`src/rtl/output_display_scanner_if.sv`:
```
// ---------------------------------------------------------------------------
// output_display_scanner_if
// Bundle between the display-word producer and the 7-segment scanner.
//   DISP_IN          [16:10] raw sign segment pattern, [9:0] value field
//   HEXADECIMAL_FLAG 1 = value[7:0] is two hex nibbles, 0 = BCD digits
//   DISP_EN          0 = all digit anodes dark (scanning keeps running)
//   SEG_N            segments {g,f,e,d,c,b,a}, active-low
//   DIGIT_EN_N       digit anodes, active-low; bit0 ones .. bit3 sign
//   FRAME_DONE       one-cycle pulse at each frame start
// master = producer/board side, slave = scanner.
// ---------------------------------------------------------------------------
interface output_display_scanner_if;
    logic [16:0] DISP_IN;
    logic        HEXADECIMAL_FLAG;
    logic        DISP_EN;
    logic [6:0]  SEG_N;
    logic [3:0]  DIGIT_EN_N;
    logic        FRAME_DONE;

    modport master (
        output DISP_IN, HEXADECIMAL_FLAG, DISP_EN,
        input  SEG_N, DIGIT_EN_N, FRAME_DONE
    );

    modport slave (
        input  DISP_IN, HEXADECIMAL_FLAG, DISP_EN,
        output SEG_N, DIGIT_EN_N, FRAME_DONE
    );
endinterface

```
`src/rtl/output_display_scanner.sv`:
```
// ---------------------------------------------------------------------------
// output_display_scanner
// Time-multiplexes the 17-bit display word onto a 4-digit common-anode
// 7-segment display (ones, tens, hundreds, sign). The word is snapshotted
// once per frame so a frame never mixes two values.
//   CLK    system clock, rising edge
//   CLR_N  asynchronous active-low reset, released synchronously
//   bus    output_display_scanner_if.slave (see interface header)
// Parameters:
//   SCAN_DIV  clock cycles per digit slot (>= 1)
//   BLANK_LZ  1 = blank leading zeros in decimal mode
// ---------------------------------------------------------------------------
module output_display_scanner #(
    parameter int SCAN_DIV = 50000,
    parameter bit BLANK_LZ = 1'b1
) (
    input  logic                      CLK,
    input  logic                      CLR_N,
    output_display_scanner_if.slave   bus
);

    localparam int               CNT_W    = (SCAN_DIV > 1) ? $clog2(SCAN_DIV) : 1;
    localparam logic [CNT_W-1:0] CNT_LAST = CNT_W'(SCAN_DIV - 1);
    localparam logic [6:0]       SEG_OFF  = 7'b1111111;

    logic [CNT_W-1:0] cnt;
    logic [1:0]       idx;
    logic [16:0]      snap;
    logic             snap_hex;
    logic             run;       // set by the first tick; keeps anodes dark until then
    logic [6:0]       seg_q;
    logic [3:0]       en_q;
    logic             frame_q;

    logic        tick;
    logic        frame_start;
    logic [1:0]  idx_nxt;
    logic [16:0] src_word;
    logic        src_hex;

    function automatic logic [6:0] glyph(input logic [3:0] n);
        logic [6:0] g;
        case (n)
            4'h0: g = 7'b1000000;
            4'h1: g = 7'b1111001;
            4'h2: g = 7'b0100100;
            4'h3: g = 7'b0110000;
            4'h4: g = 7'b0011001;
            4'h5: g = 7'b0010010;
            4'h6: g = 7'b0000010;
            4'h7: g = 7'b1111000;
            4'h8: g = 7'b0000000;
            4'h9: g = 7'b0010000;
            4'hA: g = 7'b0001000;
            4'hB: g = 7'b0000011;
            4'hC: g = 7'b1000110;
            4'hD: g = 7'b0100001;
            4'hE: g = 7'b0000110;
            default: g = 7'b0001110;
        endcase
        return g;
    endfunction

    // Segment pattern for slot k of word w. Nibbles above 9 in decimal mode
    // simply show their hex glyph.
    function automatic logic [6:0] slot_seg(input logic [1:0] k, input logic [16:0] w,
                                            input logic hex);
        logic [3:0] d1;
        logic [3:0] d2;
        logic       b1;
        logic       b2;
        logic [6:0] s;
        d1 = w[7:4];
        d2 = {2'b00, w[9:8]};
        if (hex) begin
            b2 = 1'b1;
            b1 = 1'b0;
        end else begin
            b2 = BLANK_LZ && (d2 == 4'd0);
            b1 = BLANK_LZ && (d2 == 4'd0) && (d1 == 4'd0);
        end
        case (k)
            2'd0:    s = glyph(w[3:0]);
            2'd1:    s = b1 ? SEG_OFF : glyph(d1);
            2'd2:    s = b2 ? SEG_OFF : glyph(d2);
            default: s = w[16:10];
        endcase
        return s;
    endfunction

    always_comb begin
        tick        = (cnt == CNT_LAST);
        frame_start = tick && (idx == 2'd3);
        idx_nxt     = tick ? idx + 2'd1 : idx;
        // On the frame edge digit 0 is decoded from the live word so it
        // matches what is being captured into the snapshot.
        src_word    = frame_start ? bus.DISP_IN : snap;
        src_hex     = frame_start ? bus.HEXADECIMAL_FLAG : snap_hex;
    end

    always_ff @(posedge CLK or negedge CLR_N) begin
        if (!CLR_N) begin
            cnt      <= '0;
            idx      <= 2'd3;
            snap     <= {7'b1111111, 10'b0};
            snap_hex <= 1'b0;
            run      <= 1'b0;
            seg_q    <= SEG_OFF;
            en_q     <= 4'b1111;
            frame_q  <= 1'b0;
        end else begin
            cnt     <= tick ? '0 : cnt + 1'b1;
            frame_q <= frame_start;
            if (tick) begin
                idx   <= idx_nxt;
                run   <= 1'b1;
                seg_q <= slot_seg(idx_nxt, src_word, src_hex);
            end
            if (frame_start) begin
                snap     <= bus.DISP_IN;
                snap_hex <= bus.HEXADECIMAL_FLAG;
            end
            // Anodes follow DISP_EN every edge, independent of the scan.
            en_q <= (bus.DISP_EN && (run || tick)) ? ~(4'b0001 << idx_nxt) : 4'b1111;
        end
    end

    assign bus.SEG_N      = seg_q;
    assign bus.DIGIT_EN_N = en_q;
    assign bus.FRAME_DONE = frame_q;

endmodule

```
`src/flat_wrapper.sv`:
```
// flat-port wrapper written by rule: the top's interface ports become plain ports
module output_display_scanner_flat 
#(
    parameter int SCAN_DIV = 50000,
    parameter bit BLANK_LZ = 1'b1
)
  (CLK, CLR_N, bus_DISP_IN, bus_HEXADECIMAL_FLAG, bus_DISP_EN, bus_SEG_N, bus_DIGIT_EN_N, bus_FRAME_DONE);
  output_display_scanner_if bus_i ();
  input  logic CLK;
  input  logic CLR_N;
  input wire logic [$bits(bus_i.DISP_IN)-1:0] bus_DISP_IN;
  input wire logic [$bits(bus_i.HEXADECIMAL_FLAG)-1:0] bus_HEXADECIMAL_FLAG;
  input wire logic [$bits(bus_i.DISP_EN)-1:0] bus_DISP_EN;
  output wire logic [$bits(bus_i.SEG_N)-1:0] bus_SEG_N;
  output wire logic [$bits(bus_i.DIGIT_EN_N)-1:0] bus_DIGIT_EN_N;
  output wire logic [$bits(bus_i.FRAME_DONE)-1:0] bus_FRAME_DONE;
  assign bus_i.DISP_IN = bus_DISP_IN;
  assign bus_i.HEXADECIMAL_FLAG = bus_HEXADECIMAL_FLAG;
  assign bus_i.DISP_EN = bus_DISP_EN;
  assign bus_SEG_N = bus_i.SEG_N;
  assign bus_DIGIT_EN_N = bus_i.DIGIT_EN_N;
  assign bus_FRAME_DONE = bus_i.FRAME_DONE;
  output_display_scanner #(.SCAN_DIV(SCAN_DIV), .BLANK_LZ(BLANK_LZ)) u_core (.CLK(CLK), .CLR_N(CLR_N), .bus(bus_i));
endmodule
```
`config.mk`:
```
export PLATFORM = asap7
export DESIGN_NAME = output_display_scanner_flat
export DESIGN_NICKNAME = d
export VERILOG_FILES = /design/src/rtl/output_display_scanner_if.sv /design/src/rtl/output_display_scanner.sv /design/src/flat_wrapper.sv
export SDC_FILE = /design/constraint.sdc
export NUM_CORES = 1
export LEC_CHECK = 0
export ABC_AREA = 1
export BUFFER_PORTS_ARGS = -buffer_cell BUFx2_ASAP7_75t_R
export CAP_MARGIN = 15
export CORE_ASPECT_RATIO = 0.9
export CORE_MARGIN = 0.5
export CORE_UTILIZATION = 35
export CORNER = TC
export CTS_CLUSTER_SIZE = 24
export DETAILED_ROUTE_END_ITERATION = 8
export PLACE_DENSITY = 0.63
export SYNTH_ARGS = -nofsm -noshare
export SYNTH_HDL_FRONTEND = slang
export SYNTH_SLANG_ARGS = --single-unit
```
`constraint.sdc`:
```
# times in ps, capacitances in fF
create_clock -name CLK -period 510 [get_ports CLK]
set_input_delay 25.5 -clock CLK [delete_from_list [all_inputs] [get_ports CLK]]
set_output_delay 25.5 -clock CLK [all_outputs]
set_load 10 [all_outputs]
```
# Word level (Yosys, flattened, before mapping)
# Memories as Yosys holds them, arrays and structs flattened.
# Index checks and enable logic that the tools add are counted.
[word_totals]
word_cells = 41
reg_bits = 49
output_inout_bits = 12
inputBits = 21
romBits = 224
mem_count = 2
[op_classes]
n_addsub = 2
n_eq_ne = 7
reduce_logical = 7
bitwise_logic = 1
muxes = 13
n_shift = 1
[memory_table]
columns = ["name", "depth", "word_bits", "rd", "rd_clocked_by_memory_dff", "write_ports", "line_no", "rtl"]
rows = [
  ["(no name shown)", 16, 7, 1, 0, 0, "output_display_scanner.sv:43", "case (n)"],
  ["(no name shown)", 16, 7, 1, 0, 0, "output_display_scanner.sv:43", ""],
]
[op_table]
columns = ["cell", "n"]
rows = [
  ["7-bit one-hot mux with 4 select lines", 1],
  ["7-bit one-hot mux with 3 select lines", 1],
  ["17-bit two-way mux", 1],
  ["16-bit by 1-bit adder with 16-bit output (second input constant)", 1],
  ["16-bit == test (second input constant)", 1],
  ["16-bit two-way mux", 1],
  ["7-bit two-way mux", 2],
  ["2-bit == test (second input constant)", 4],
  ["1-bit two-way mux", 5],
  ["2-bit by 1-bit == test with 1-bit output (second input constant)", 2],
  ["2-bit logical NOT", 2],
  ["4-bit logical NOT", 1],
  ["4-bit two-way mux", 1],
  ["4-bit inverter", 1],
  ["1-bit by 2-bit left shift with 4-bit output (first input constant)", 1],
  ["1-bit logical AND", 3],
  ["2-bit by 1-bit adder with 2-bit output (second input constant)", 1],
  ["2-bit two-way mux", 1],
  ["1-bit logical OR", 1],
]

# Logic depth before layout (Yosys ltp)
[logic_depth]
word_depth = 9
mapped_depth = 16
ltp_nobuf = 15

# Least setup slack after synthesis
# Ideal clock, no wire load.
[synth_path]
kind = "flip-flop to flip-flop"
from = "reg u_core.cnt[13]"
to = "reg u_core.seg_q[1], in the netlist u_core.bus.SEG_N[1]"
synth_period_minus_slack_ps = 371.2
t_arrival_ps = 346.8
setup_time_ps = 24.3
required_time_ps = 485.7
path_slack_ps = 138.8
stages_incl_launch_ff = 15
n_path_buf = 2
path_cell_list = "DFFASRHQNx1 -> AND2x2 -> NAND2x2 -> NOR2x2 -> AND2x4 -> NAND2x2 -> BUFx12f -> BUFx6f -> OAI21x1 -> NAND2x1 -> AND3x1 -> OAI21x1 -> NAND2x1 -> NOR2x1 -> OAI21x1"
[synth_via]
elab_chain_len = 9
elab_cells_between_ends = 20
classes_between = "3 x eq/ne; 10 x mux; 5 x reduce/logical; 2 x memory"
[synth_lines]
columns = ["item", "line_no", "rtl"]
rows = [
  ["start, declared", "output_display_scanner.sv:26", "logic [CNT_W-1:0] cnt;"],
  ["start signal, assigned", "output_display_scanner.sv:112", "cnt <= tick ? '0 : cnt + 1'b1;"],
  ["16-bit == test (*)", "output_display_scanner.sv:92", "tick = (cnt == CNT_LAST);"],
  ["branches (longest 8 deep; another with memory 16 x 7 bit)", "n/a", ""],
  ["end signal, assigned", "output_display_scanner.sv:117", "seg_q <= slot_seg(idx_nxt, src_word, src_hex);"],
  ["end, declared", "output_display_scanner.sv:31", "logic [6:0] seg_q;"],
]
# Every way passes the cells marked *. The select of a mux whose other input is x is not followed.
# A chain may end at the register's enable or synchronous reset.

# Worst setup path in the final report
[layout_path]
from = "reg u_core.cnt[0]"
to = "reg u_core.seg_q[3], in the netlist u_core.bus.SEG_N[3]"
[layout_via]
elab_chain_len = 9
elab_cells_between_ends = 24
classes_between = "6 x eq/ne; 11 x mux; 5 x reduce/logical; 2 x memory"
[layout_lines]
columns = ["item", "line_no", "rtl"]
rows = [
  ["16-bit == test (*)", "output_display_scanner.sv:92", ""],
  ["1-bit logical AND (*)", "output_display_scanner.sv:93", "frame_start = tick && (idx == 2'd3);"],
  ["17-bit two-way mux (*)", "n/a", ""],
  ["named net u_core.src_word[7]", "output_display_scanner.sv:38", "logic [16:0] src_word;"],
  ["branches (longest 4 deep; another with memory 16 x 7 bit)", "n/a", ""],
  ["7-bit two-way mux (*)", "output_display_scanner.sv:84", "2'd1: s = b1 ? SEG_OFF : glyph(d1);"],
  ["7-bit one-hot mux with 3 select lines (*)", "output_display_scanner.sv:82", "case (k)"],
]
# Mark *: on every way through the listed nets, which the timed path passes. The select of a mux whose other input is x is not followed.

==> summary.txt <==
Outcome
  – Outcome: finished, final reports clean

Job
  – Maxcap violations: 0

Power
  – P_int: 121 uW
  – Maximum VDD drop: 1.16 mV
  – Clock Power Share: 0.420
  – Sequential Power Share: 0.457
  – Comb power frac: 0.123
  – Cell Pwr Density: 3020 mW/mm^2
  – Sw Ratio: 0.297
  – Net Sw Power: 51.0 uW
  – Pleak: 0.0426 uW

Synthesis
  – Synth Cell Area: 48.8 sq um
  – Seq/Total Area, Yosys: 0.380
  – Post-Syn Area per Cell: 0.136 sq um
  – Gate Count Post-Synth: 359
  – Synthesis warning total: 1
  – Synth Flop Type: DFFASRHQNx1
  – Asr flop ratio synth: 1.00
  – Seq cells post-synth: 49
  – Synth cell types: 30

Detailed routing
  – Final ANT Viol Nets: 0
  – Total Wirelength: 857 microns
  – Via count: 3267
  – Routed wire per std cell: 1.59 microns
  – Initial DRC count: 80
  – Via density: 6.07
  – DRC errors left: 0
  – Drt pass-1 iters: 2

STA
  – Tcrit/Tclk final: 0.852
  – Crit path time final: 435 ps
  – Setup-failing EPs final: 0
  – Final Hold Viols: 0
  – Fin. max-slew vios: 0
  – Max-Slew Margin vs Limit: 0.477
  – Max Freq: 2300 MHz
  – Setup TNS: 0 ps
  – RSZ-0062 raised after global routing: false
  – Worst-Margin Slew: 167 ps
  – Clk_skew: 5.85 ps
  – Final worst slack: 75.5 ps

Worst setup path
  – Start of the worst register-to-register path: u_core.cnt[0]
  – CP endpoint: u_core.bus.SEG_N[3]
  – Critical path arrival: 488 ps
  – Worst reg-to-reg path cell count: 13
  – Startpoint types: register
  – CP startpoint: u_core.cnt[0]
  – Reg-to-Reg End: u_core.bus.SEG_N[3]
  – Reg2Reg Setup Slack: 75 ps
  – Crit. End Element: register
  – Critical path class: register to register
  – Worst Path Required: 563 ps
  – Max Fanout on Critical Path: 20

Cells and area
  – Fillers: 698
  – Layout area overhead: 16.5%
  – Most frequent cells in the layout: NAND2x1, DFFASRHQNx1, TIEHIx1
  – Most common cell after layout, fill and taps aside: NAND2x1
  – Nets: 476
  – N_diodes: 0
  – Layout cell share with drive strength beyond 1: 0.268

Floorplanning
  – Boundary Pins: 33
  – DIE AREA: 164 sq um
  – Die X: 13.5 microns
  – Initial Util: 0.357
  – Core area: 137 sq um
  – Num rows: 41
  – Die H: 12.2 microns

Clock tree
  – Total CTS buffers: 5
  – Clk Latency, worst-skew pair: 60 ps
  – Root Driver: BUFx4
  – CTS max path bufs: 2
  – Clock transition at path regs: 31 ps
  – CTS tree: built
  – H-Tree Depth: 2
  – CTS Sinks: 49

Placement
  – HPWL after DPL: 675 microns
  – IO Port Bufs: 32
  – Place WS: 79.9 ps
  – GPL Wtd Cong: 0.517

Global routing
  – Total global-route track usage: 0.0677
  – Largest net degree at the start of global routing: 35
  – Vias in the first global route: 3023
  – First-pass GRT wire length: 1.44 mm
  – Overflow after GRT: 0

Min path
  – Hold WC Path Type: input pin to register
repair_timing:
item / 4_1_cts / 5_1_grt
setup buffers: 0 / 0
resized for setup: 0 / 0
hold buffers: 14 / 0
endpoints found under the hold margin: 44 / 0
synthesized netlist by cell type, types with 3 or more instances:
library cell	instances	area [sq um]
OAI21x1	40	4.67
INVx1	46	2.01
AOI21x1	23	2.68
NAND2x2	10	1.46
OA21x2	11	1.12
NOR3x1	4	0.642
BUFx6f	3	0.437
AND2x2	15	1.31
XOR2x2	8	1.28
INVx2	7	0.408
NOR2x1	36	3.15
AO21x1	16	1.40
AND3x1	10	0.875
NOR2x2	10	1.46
DFFASRHQNx1	49	18.6
NAND2x1	50	4.37
NAND3x1	6	0.962
logic make-up after synthesis:
family | synth area share
and+or+nand+nor | 0.306
xor gates and xnor gates | 0.0296
buffers and inverters | 0.0696
DFF | 0.380
AOI/OAI and AO/OA | 0.214
other | 0.000896
routing by layer:
layer | global-route usage | wire length (microns) | up-vias | part of all wire
M6 | 0 | 0 | 0 | 0
M3 | 0.134 | 422 | 120 | 0.49
M5 | 0.0145 | 17 | 0 | 0.020
M4 | 0.0122 | 50 | 24 | 0.058
M7 | 0 | 0 | - | 0
M2 | 0.170 | 366 | 1845 | 0.43
M1 | - | - | 1278 | -
worst max-delay path: stages, from the launching register on:
cell and delay (ps):
DFFASRHQNx1 78, NOR2x2 25, NAND2x2 27, NOR2x2 20, AND2x4 27, NAND2x2 51
NOR2x1 35, NOR2x2 30, NOR2x1 24, AND2x2 28, NAND2x2 23, OAI21x1 19
AOI21x1 18, OAI21x1 11
state kept, by name, summed over array words and instances, names as in the netlist:
name                   cells
u_core.idx                 2
u_core.bus.SEG_N           7
u_core.bus.DIGIT_EN_N      4
u_core.snap               17
u_core.cnt                16
u_core.run                 1
u_core.snap_hex            1
u_core.bus.FRAME_DONE      1
worst min path at each step:
| stage | from | to | slack (ps) | depth (start not counted) |
|---|---|---|---|---|
| detailed placement | u_core.run | u_core.run | 53 | 1 |
| finish | bus_DISP_IN[2] | u_core.snap[2] | 2 | 3 |
| global route | bus_DISP_IN[2] | u_core.snap[2] | 1 | 3 |
| floorplan | CLR_N | u_core.bus.DIGIT_EN_N[0] | -1 | 0 |
| global placement | u_core.run | u_core.run | 54 | 1 |
| CTS | bus_DISP_IN[2] | u_core.snap[2] | 3 | 3 |
layout make-up:
| type | instances | area (sq um) | area share |
|---|---|---|---|
| Multi-Input combinational cell | 249 | 26.8 | 0.472 |
| Tap cell | 82 | 2.39 | 0.0420 |
| Sequential cell | 49 | 18.6 | 0.326 |
| Inverter | 53 | 2.42 | 0.0425 |
| Tie cell | 49 | 2.14 | 0.0377 |
| Clock inverter | 1 | 0.0875 | 0.00154 |
| Clock buffer | 7 | 0.919 | 0.0161 |
| Timing Repair Buffer | 48 | 3.53 | 0.0620 |
stage by stage:
step	area (sq um)	util	hold WS (ps)	cells	power, uW
global placement	54.9	0.401	53.5	516	100
global route	56.9	0.416	1.33	538	178
finish	56.9	0.416	1.57	538	172
detailed placement	54.9	0.401	53.1	516	100
CTS	56.9	0.416	3.20	538	173
floorplan	50.9	-	-1.17	407	93.1
power groups by stage:
stage | registers (uW) | clock network [uW] | logic (uW)
after floorplan | 81.1 | 0 | 12.0
after global placement | 81.1 | 0 | 19.2
after detailed placement | 81.1 | 0 | 19.3
after CTS | 78.5 | 73.9 | 21.1
after global routing | 78.4 | 77.5 | 22.5
final | 78.5 | 72.2 | 21.1
(Power assumes the default switching activity.)
